`src/rtl/mips_bus_pkg.sv`:
```
// Shared definitions for the MIPS CPU Avalon-MM initiator.
//   state_t                : bus FSM states (IDLE, FETCH, DATA, RESP)
//   DEFAULT_TIMEOUT_CYCLES : default stall limit when MIPS_BUS_TIMEOUT_EN is defined
//   FETCH_BYTEENABLE       : lane enables driven for instruction fetches
//   word_align()           : clears address bits [1:0]
package mips_bus_pkg;

  typedef enum logic [1:0] {
    ST_IDLE  = 2'd0,
    ST_FETCH = 2'd1,
    ST_DATA  = 2'd2,
    ST_RESP  = 2'd3
  } state_t;

  localparam int unsigned DEFAULT_TIMEOUT_CYCLES = 64;
  localparam logic [3:0]  FETCH_BYTEENABLE       = 4'b1111;

  // Misaligned addresses are silently truncated to the containing word.
  function automatic logic [31:0] word_align(input logic [31:0] a);
    return {a[31:2], 2'b00};
  endfunction

endpackage

```
`src/rtl/mips_bus_watchdog.sv`:
```
// Stall counter for the Avalon initiator, used only when MIPS_BUS_TIMEOUT_EN
// is defined.
//   i_clk, i_reset : clock, synchronous active-high reset
//   i_active       : FSM is in FETCH or DATA (counter is held at 0 otherwise,
//                    so it is always clear on entry to a transfer)
//   i_stall        : waitrequest is high this cycle
//   o_timeout      : this is stall cycle number TIMEOUT_CYCLES; the FSM
//                    abandons the transfer on this edge
module mips_bus_watchdog #(
  parameter int unsigned TIMEOUT_CYCLES = 64
) (
  input  logic i_clk,
  input  logic i_reset,
  input  logic i_active,
  input  logic i_stall,
  output logic o_timeout
);

  localparam int CW = $clog2(TIMEOUT_CYCLES + 1);

  logic [CW-1:0] r_count;

  always_ff @(posedge i_clk) begin
    if (i_reset || !i_active) begin
      r_count <= '0;
    end else if (i_stall) begin
      r_count <= r_count + 1'b1;
    end
  end

  // r_count holds the number of stall cycles already seen, so the current
  // stall is the last one allowed when it equals TIMEOUT_CYCLES-1.
  assign o_timeout = i_active && i_stall && (r_count == CW'(TIMEOUT_CYCLES - 1));

endmodule

```
`src/rtl/mips_cpu_avalon_master.sv`:
```
// Avalon-MM initiator for the MIPS CPU. Arbitrates between the fetch port and
// the data port (data has fixed priority) and runs one Avalon transfer at a
// time. Optional stall timeout is enabled by defining MIPS_BUS_TIMEOUT_EN.
//
// Ports:
//   i_clk, i_reset           : clock, synchronous active-high reset
//   i_if_req/i_if_addr       : fetch request (held until o_if_ack)
//   o_if_ack/o_if_rdata      : one-cycle fetch ack, fetched word
//   i_d_req/i_d_we/i_d_addr  : data request, store flag, byte address
//   i_d_byteenable/i_d_wdata : store lanes and lane-aligned store data
//   o_d_ack/o_d_rdata        : one-cycle data ack, load word
//   o_address..o_writedata   : Avalon initiator outputs (address word-aligned)
//   i_waitrequest/i_readdata : Avalon responder stall and read data
//   o_bus_error              : pulses with the ack on a timeout abort
//   o_state                  : current FSM state (mips_bus_pkg::state_t encoding)
//
// Handshake: a requester raises req with stable fields and keeps them until
// its ack. The Avalon side completes on the first edge where read/write is
// high and waitrequest is low; until then all outputs are held unchanged.
module mips_cpu_avalon_master
  import mips_bus_pkg::*;
#(
  parameter int unsigned TIMEOUT_CYCLES = DEFAULT_TIMEOUT_CYCLES
) (
  input  logic        i_clk,
  input  logic        i_reset,
  input  logic        i_if_req,
  input  logic [31:0] i_if_addr,
  output logic        o_if_ack,
  output logic [31:0] o_if_rdata,
  input  logic        i_d_req,
  input  logic        i_d_we,
  input  logic [31:0] i_d_addr,
  input  logic [3:0]  i_d_byteenable,
  input  logic [31:0] i_d_wdata,
  output logic        o_d_ack,
  output logic [31:0] o_d_rdata,
  output logic [31:0] o_address,
  output logic [3:0]  o_byteenable,
  output logic        o_read,
  output logic        o_write,
  output logic [31:0] o_writedata,
  input  logic        i_waitrequest,
  input  logic [31:0] i_readdata,
  output logic        o_bus_error,
  output logic [1:0]  o_state
);

  state_t      r_state;
  state_t      w_next_state;
  logic [31:0] r_addr;
  logic [3:0]  r_be;
  logic [31:0] r_wdata;
  logic        r_we;
  logic        r_sel_data;   // 1: current transfer belongs to the data port
  logic [31:0] r_if_rdata;
  logic [31:0] r_d_rdata;
  logic        w_in_xfer;
  logic        w_timeout;

  assign w_in_xfer = (r_state == ST_FETCH) || (r_state == ST_DATA);

`ifdef MIPS_BUS_TIMEOUT_EN
  logic r_bus_error;

  mips_bus_watchdog #(
    .TIMEOUT_CYCLES(TIMEOUT_CYCLES)
  ) u_watchdog (
    .i_clk     (i_clk),
    .i_reset   (i_reset),
    .i_active  (w_in_xfer),
    .i_stall   (i_waitrequest),
    .o_timeout (w_timeout)
  );

  // Remembers whether the transfer that led into RESP was aborted.
  always_ff @(posedge i_clk) begin
    if (i_reset) begin
      r_bus_error <= 1'b0;
    end else begin
      r_bus_error <= w_timeout;
    end
  end

  assign o_bus_error = (r_state == ST_RESP) && r_bus_error;
`else
  // Without the watchdog the stall limit has no effect.
  logic w_unused_timeout_cfg;
  assign w_unused_timeout_cfg = (TIMEOUT_CYCLES == 0);
  assign w_timeout            = 1'b0;
  assign o_bus_error          = 1'b0;
`endif

  // Next-state logic
  always_comb begin
    w_next_state = r_state;
    case (r_state)
      ST_IDLE: begin
        if (i_d_req) begin
          w_next_state = ST_DATA;
        end else if (i_if_req) begin
          w_next_state = ST_FETCH;
        end
      end
      ST_FETCH, ST_DATA: begin
        if (!i_waitrequest || w_timeout) begin
          w_next_state = ST_RESP;
        end
      end
      ST_RESP: w_next_state = ST_IDLE;
      default: w_next_state = ST_IDLE;
    endcase
  end

  // State, request latch and read-data capture
  always_ff @(posedge i_clk) begin
    if (i_reset) begin
      r_state    <= ST_IDLE;
      r_addr     <= '0;
      r_be       <= '0;
      r_wdata    <= '0;
      r_we       <= 1'b0;
      r_sel_data <= 1'b0;
      r_if_rdata <= '0;
      r_d_rdata  <= '0;
    end else begin
      r_state <= w_next_state;
      case (r_state)
        ST_IDLE: begin
          if (i_d_req) begin
            r_addr     <= word_align(i_d_addr);
            r_be       <= i_d_byteenable;
            r_wdata    <= i_d_wdata;
            r_we       <= i_d_we;
            r_sel_data <= 1'b1;
          end else if (i_if_req) begin
            r_addr     <= word_align(i_if_addr);
            r_be       <= FETCH_BYTEENABLE;
            r_we       <= 1'b0;
            r_sel_data <= 1'b0;
          end
        end
        ST_FETCH: begin
          if (!i_waitrequest) begin
            r_if_rdata <= i_readdata;
          end
        end
        ST_DATA: begin
          if (!i_waitrequest && !r_we) begin
            r_d_rdata <= i_readdata;
          end
        end
        default: ;
      endcase
    end
  end

  // Strobes are decoded straight from the registered state, so they drop
  // together with the state change (completion, timeout or reset).
  assign o_read       = (r_state == ST_FETCH) || ((r_state == ST_DATA) && !r_we);
  assign o_write      = (r_state == ST_DATA) && r_we;
  assign o_address    = r_addr;
  assign o_byteenable = r_be;
  assign o_writedata  = r_wdata;
  assign o_if_ack     = (r_state == ST_RESP) && !r_sel_data;
  assign o_d_ack      = (r_state == ST_RESP) && r_sel_data;
  assign o_if_rdata   = r_if_rdata;
  assign o_d_rdata    = r_d_rdata;
  assign o_state      = r_state;

endmodule

```
`config.mk`:
```
export PLATFORM = ihp-sg13g2
export DESIGN_NAME = mips_cpu_avalon_master
export DESIGN_NICKNAME = d
export VERILOG_FILES = /design/src/rtl/mips_bus_pkg.sv /design/src/rtl/mips_bus_watchdog.sv /design/src/rtl/mips_cpu_avalon_master.sv
export SDC_FILE = /design/constraint.sdc
export NUM_CORES = 1
export LEC_CHECK = 0
export ABC_AREA = 0
export BUFFER_PORTS_ARGS = -buffer_cell sg13g2_buf_2
export CAP_MARGIN = 15
export CORE_ASPECT_RATIO = 1.75
export CORE_UTILIZATION = 50
export DETAILED_ROUTE_END_ITERATION = 8
export PLACE_DENSITY = 0.87
export SYNTH_ARGS = -nofsm -noshare
export SYNTH_HDL_FRONTEND = slang
export SYNTH_SLANG_ARGS = --single-unit
```
`constraint.sdc`:
```
create_clock -name i_clk -period 1.3 [get_ports i_clk]
set_clock_uncertainty 0.15 [all_clocks]
set_input_delay 0.26 -clock i_clk [delete_from_list [all_inputs] [get_ports i_clk]]
set_output_delay 0.26 -clock i_clk [all_outputs]
set_load 0.03 [all_outputs]
```
==> results of run 1 <==
-- cells by family after synthesis --
family | after synthesis
compound gates | 171
other cells | 2
buf+inv | 89
simple gates | 206
flops | 134
mux | 62
-- what timing repair did --
item / 4_1_cts / 5_1_grt
hold buffers: 69 / 0
hold endpoints to repair: 82 / 0
pin swaps: 1 / 2
gates resized for setup: 13 / 18
setup buffers: 6 / 10
setup endpoints to repair: 4 / 80
gates cloned: 0 / 0
-- state kept, by name, summed over array words and instances (netlist names) --
register,count
o_state,2
o_writedata,32
o_byteenable,4
o_if_rdata,32
o_address,30
o_d_rdata,32
r_we,1
r_sel_data,1
-- stage by stage --
stage | TNS, ps | std cells | setup slack, ps
finish | -84.1 | 1256 | -31.4
global route | -2430 | 1256 | -117
CTS | -29.9 | 1246 | -29.2
detailed placement | 0 | 1116 | 24.1
global placement | 0 | 1115 | 60.5
floorplan | 0 | 799 | 9.23
-- where the power goes --
group,switching (mW),internal (mW)
Combinational,1.01,0.803
Clock,1.62,3.66
Sequential,0.104,5.94
Total,2.73,10.4
-- worst max path at each step --
stage / start / endpoint / cells past startpoint
after detailed placement: o_state[1] / o_d_rdata[10] / 5
after global routing: o_state[0] / o_read / 4
after CTS: o_state[0] / o_read / 3
final: o_state[0] / o_read / 3
after floorplan: o_state[0] / o_d_rdata[10] / 5
after global placement: o_state[0] / o_address[17] / 7
-- critical path: cells and delay by family, from the launching register on --
family                 cells  cell delay, ps
DFF                        1             190
buffers and inverters      1             150
and+or+nand+nor            1             120
AOI/OAI and AO/OA          1             100
-- final cells by class --
| type | instances | area (sq um) |
|---|---|---|
| Inverter | 14 | 79.8 |
| Timing Repair Buffer | 477 | 5090 |
| Multi-Input combinational cell | 439 | 4590 |
| Fill cell | 814 | 4420 |
| Sequential cell | 134 | 6570 |
| Clock inverter | 6 | 32.7 |
| Tie cell | 137 | 994 |
| Clock buffer | 49 | 1500 |
-- per-layer routing --
metal,vias up,wire length [microns]
Metal5,-,2
Metal1,3482,-
Metal3,426,15100
Metal4,6,3580
Metal2,3524,20300
-- cells in the final DEF (no fill, tap or decap), drive strengths merged --
cell	count
buf	457
tiehi	134
dfrbpq	134
a21oi	98
o21ai	69
dlygate4sd3	69
nor2b	66
nand3	65
mux2	62
nor3	62
inv	20
a221oi	4
nor2	4
nand2	3
tielo	3
nand2b	3
or2	2
and3	1
==> run summary, run 1 <==
Slew headroom: 90.0%
CP cell instances: nand2b_2 -> o21ai_1 -> buf_4
Compound-Gate Fraction of Synth Area: 13.2%
Cell Area, Synth: 11900 sq um
DRT iter0 DRCs: 641
Slew Limit Fails: 0
Avg Cell Area, Syn: 17.9 sq um
H-tree depth: 5
cell count after synthesis: 664
mux share of post-synthesis cell area: 9.44%
ys flop type: dfrbpq_1
Core Footprint: 23300 sq um
Tot Pwr: 13.1 mW
grt Metal4 use: 1.72%
Routed wire per std cell: 31.1 microns
CP max FO: 3
CTS tree: done
hold path depth: 4
Min Hold Slack: 47.5 ps
synth unique cells: 23
CTS sink count: 134
post-detail-place hpwl: 24700 microns
area leader, netlist: dfrbpq_1
DR DRC count: 0
GRT Metal2 Usage: 38.2%
share of post-route cells with drive strength above 1: 30.7%
nets: 1390
pins over their fanout limit: 1
fin crit period: 1330 ps
ranking of synthesized cells by area: dfrbpq_1, mux2_1, a21oi_1
Slowest cell on crit path: dfrbpq_2
final setup fails: 5
most common cell in the netlist: dfrbpq_1
reg-to-reg endpoint: o_writedata[10]
failing checks: fanout limit, setup timing
area fraction of the dominant cell type after synthesis: 55.1%
Worst Hold Path EP: r_sel_data
die area: 36300 sq um
final WL: 39000 microns
io pins: 277
number of vias per cell: 5.92
Clock Tree Root: buf_8
Finished Core Util: 81.0%
grt total ovfl: 0
final instance area: 18900 sq um
initial antenna violation count: 0
die height: 239 microns
Simple-Gate Fraction of Synth Area: 15.7%
Max stage delay on crit path: 190 ps
post-synthesis xor/xnor area fraction: 0%
deepest clock path buffer count: 3
VDD IR max: 14.3 mV
RSZ-0062 raised after global routing: yes
largest net degree at the start of global routing: 17
leading cell types by count after synthesis: dfrbpq_1, a21oi_1, o21ai_1
PortBufs: 269
DRT Pass-1 Iters: 5
synth warn: 1
final worst-path setup slack: -31.4 ps
Clk Latency, worst-skew pair: 370 ps
inserted tap cell count: 0
Max Cap Viol: 0
clock slew at reported path FFs: 30 ps
critical path startpoint category: flop
Worst EP required: 890 ps
Metal3 Track Usage GR: 18.6%
die span in x: 152 microns
CTS Buf Count: 49
synthesis-to-finish area growth: 58.2%
Fin. Hold Viols: 0
main combinational cell family by area after synthesis: simple AND/OR/NAND/NOR gates
register-to-register setup slack: -20 ps
power per cell area: 697 nW/um^2
# diodes: 0
RR Startpoint: o_state[1]
status: finished with violations
arrival time of the worst setup path: 920 ps
first-pass GRT wire length: 56200 microns
number of global-route vias before repair: 7199
Reg2Reg Depth: 6
Placed Area: 15900 sq um
crit path kind: flop to primary output
Final ANT Viol Nets: 0
Worst Tran Pin Value: 251 ps
GRT Max-Usage Layer: Metal2
Setup crit end kind: primary output
Vias: 7438
worst min path class: primary input to flop
GRT Util Overall: 14.0%
Seq/Total Area, Yosys: 55.1%
Starting Density: 51.2%
number of synthesized register bits: 134
leakage power total: 471 nW
Rows: 53
hold path start: i_if_req
Placer Congestion: 0.586
crit share post-route: 102%
Max Clock Freq: 751 MHz
No activity file was read; power rests on OpenSTA's default activity.
==> inputs of run 2 (changes only) <==
--- a/config.mk
+++ b/config.mk
@@ -5,13 +5,13 @@
 export SDC_FILE = /design/constraint.sdc
 export NUM_CORES = 1
 export LEC_CHECK = 0
-export ABC_AREA = 0
+export ABC_AREA = 1
 export BUFFER_PORTS_ARGS = -buffer_cell sg13g2_buf_2
 export CAP_MARGIN = 15
 export CORE_ASPECT_RATIO = 1.75
-export CORE_UTILIZATION = 50
+export CORE_UTILIZATION = 51
 export DETAILED_ROUTE_END_ITERATION = 8
-export PLACE_DENSITY = 0.87
+export PLACE_DENSITY = 0.88
 export SYNTH_ARGS = -nofsm -noshare
 export SYNTH_HDL_FRONTEND = slang
 export SYNTH_SLANG_ARGS = --single-unit
==> run 2 against run 1 <==
The flow still finishes with violations (fanout limit, setup timing). Largest power group unchanged. Sequential cell count did not move. Die area fell by 0.93%. Critical endpoint unchanged. Cell area fell by 0.89%. Via count fell by 1.1%. Routed wire length fell by 3.4%. First-iteration DRC count rose by 1.1%. Critical path depth rose by 2. Clock power barely moved.
==> run summary, run 2 <==
GRT Util Overall: 13.7% (-0.29 points)
# fillers: 798 (-2.0%)
leading cell types by count after synthesis: dfrbpq_1, inv_1, o21ai_1
io pins: 277 (unchanged)
Avg Cell Area, Syn: 16.3 sq um (-9.4%)
final WL: 37700 microns (-3.4%)
pins over their fanout limit: 1 (unchanged)
final worst-path setup slack: -179 ps (-148 ps)
Worst Tran Pin Value: 200 ps (-50.6 ps)
NetSw: 3.83 mW (+40%)
Placer Congestion: 0.586 (about the same)
DP Cell Count: 1190 (+6.6%)
Tot Pwr: 15.3 mW (+16%)
main combinational cell family by area after synthesis: simple AND/OR/NAND/NOR gates
Max Clock Freq: 676 MHz (-10%)
Metal2 wire length: 20500 microns (+0.90%)
DR DRC count: 0 (unchanged)
Slew Limit Fails: 0 (unchanged)
H-tree depth: 5 (unchanged)
Max Cap Viol: 0 (unchanged)
ys flop type: dfrbpq_1
first-pass GRT wire length: 54800 microns (-2.5%)
final instance area: 18700 sq um (-0.89%)
Routed wire per std cell: 28.3 microns (-8.8%)
power per cell area: 818 nW/um^2 (+17%)
Finished Core Util: 80.6% (-0.39 points)
leakage power total: 480 nW (+1.8%)
area leader, netlist: dfrbpq_1
inserted tap cell count: 0 (unchanged)
Vias: 7359 (-1.1%)
grt total ovfl: 0 (unchanged)
largest net degree at the start of global routing: 17 (unchanged)
die height: 238 microns (-0.49%)
clock slew at reported path FFs: 30 ps (about the same)
internal power: 11.5 mW (+10%)
most frequent cells in the layout: buf_2, tiehi, dfrbpq_1
CP cell instances: nor3_2 -> buf_8 -> buf_8 -> or2_1 -> buf_8
synth unique cells: 24 (+4.3%)
failing checks: fanout limit, setup timing
Most Frequent Cell on Critical Path: buf_8
Rows: 53 (unchanged)
die area: 36000 sq um (-0.93%)
Seq. cell area: 6570 sq um (unchanged)
Placed Area: 15600 sq um (-2.1%)
synth warn: 1 (unchanged)
die span in x: 151 microns (-0.44%)
arrival time of the worst setup path: 1070 ps (+150 ps)
VDD IR max: 12.3 mV (-14%)
number of vias per cell: 5.53 (-6.6%)
share of post-route cells with drive strength above 1: 33.9% (+3.2 points)
PortBufs: 269 (unchanged)
worst min path class: primary input to flop
initial antenna violation count: 0 (unchanged)
ranking of synthesized cells by area: dfrbpq_1, o21ai_1, nor2_2
Simple-Gate Fraction of Synth Area: 20.2% (+4.5 points)
number of synthesized register bits: 134 (unchanged)
sequential power share: 43.9% (-2.1 points)
mux share of post-synthesis cell area: 0% (-9.4 points)
RSZ-0062 raised after global routing: yes
most common cell in the netlist: dfrbpq_1
Metal3 Wirelength: 14400 microns (-5.0%)
Fin. Hold Viols: 0 (unchanged)
fin crit period: 1480 ps (+148 ps)
# diodes: 0 (unchanged)
Starting Density: 51.9% (+0.64 points)
number of global-route vias before repair: 7060 (-1.9%)
Min Hold Slack: 26.5 ps (-21.0 ps)
DR WL Metal4: 2780 microns (-22%)
post-synthesis xor/xnor area fraction: 0% (unchanged)
Slowest cell on crit path: dfrbpq_1
clock network power share: 34.4% (-5.7 points)
DRT iter0 DRCs: 648 (+1.1%)
final setup fails: 14 (+9)
Multi-input gate area: 4050 sq um (-12%)
CP max FO: 3 (unchanged)
crit share post-route: 114% (+11 points)
Core Footprint: 23200 sq um (-0.41%)
CTS Buf Count: 49 (unchanged)
Final ANT Viol Nets: 0 (unchanged)
Final Non-Filler Cells: 1331 (+6.0%)
nets: 1465 (+5.4%)
synthesis-to-finish area growth: 55.5%
crit path kind: flop to primary output
Compound-Gate Fraction of Synth Area: 13.0% (-0.22 points)
Logic pwr share: 21.7% (+7.9 points)
Clk Latency, worst-skew pair: 360 ps (about the same)
CTS sink count: 134 (unchanged)
post-detail-place hpwl: 23200 microns (-6.3%)
pre-CTS WS: -173 ps (-197 ps)
Seq/Total Area, Yosys: 54.6% (-0.46 points)
commonest non-fill, non-tap cell in the layout: buf_2
Worst EP required: 890 ps (about the same)
Max stage delay on crit path: 200 ps (about the same)
CTS tree: done
Setup TNS: -627 ps (-543 ps)
area fraction of the dominant cell type after synthesis: 54.6% (-0.46 points)
Slew headroom: 92.0% (+2.0 points)
register-to-register setup slack: -70 ps (-50 ps)
cell count after synthesis: 739 (+11%)
Cell Area, Synth: 12000 sq um (+0.84%)
Setup crit end kind: primary output
deepest clock path buffer count: 3 (unchanged)
status: finished with violations
critical path startpoint category: flop
Clock Tree Root: buf_8
DRT Pass-1 Iters: 5 (unchanged)
Sw Share: 25.0% (+4.2 points)
run 2: cell count changes after synthesis, moves of 32 or more:
cell / delta
nor2_2: +60
buf_1: -38
nor2_1: +66
mux2_1: -62
nand3b_1: +32
inv_1: +87
nand2_1: +66
nand3_1: -65
nor2b_1: -64
run 2: critical path: cells and delay by family, from the launching register on:
family | cells | cell delay, ps
buffers and inverters | 3 | 260
flip-flops | 1 | 200
AND/OR/NAND/NOR | 2 | 240
run 2: cell families (layout without fill, tap and decap cells):
kind of cell / after synthesis / in the layout
other cells: 2 / 137
simple gates: 269 / 269
compound gates: 172 / 172
flops: 134 / 134
buf+inv: 162 / 619
run 2: timing repair:
action,4_1_cts,5_1_grt
setup buffers,6,10
pin swaps,1,3
setup endpoints to repair,14,107
hold buffers,70,0
endpoints found under the hold margin,75,0
gates resized for setup,17,38
run 2: per-layer routing:
metal	vias up	GRT usage, %	part of all wire, %
Metal1	3502	-	-
Metal3	410	18.0	38
Metal2	3441	37.3	54
Metal5	-	0	0.15
Metal4	6	1.02	7.4
run 2: worst paths after layout:
check        cells after the start               to       startpoint
max reg2reg                      7    o_d_rdata[15]             r_we
min                              5    o_address[13]     i_d_addr[13]
max                              5           o_read             r_we
min reg2reg                      2  o_writedata[24]  o_writedata[24]
run 2: final cells by class:
cell class              instances  area share, %
clock buffers                  49           8.05
clock inverters                 6          0.175
flip-flops and latches        134           35.1
repair buffers                460           26.5
multi-input cells             441           21.7
inverters                     104           3.10
tie cells                     137           5.32
run 2: power groups by stage:
stage / Sequential (mW) / Clock [mW] / Combinational (mW)
after floorplan: 7.27 / 0 / 1.28
after global placement: 6.70 / 0 / 2.69
after detailed placement: 6.73 / 0 / 2.75
after CTS: 6.70 / 5.22 / 3.01
after global routing: 6.76 / 5.46 / 3.55
final: 6.71 / 5.26 / 3.32
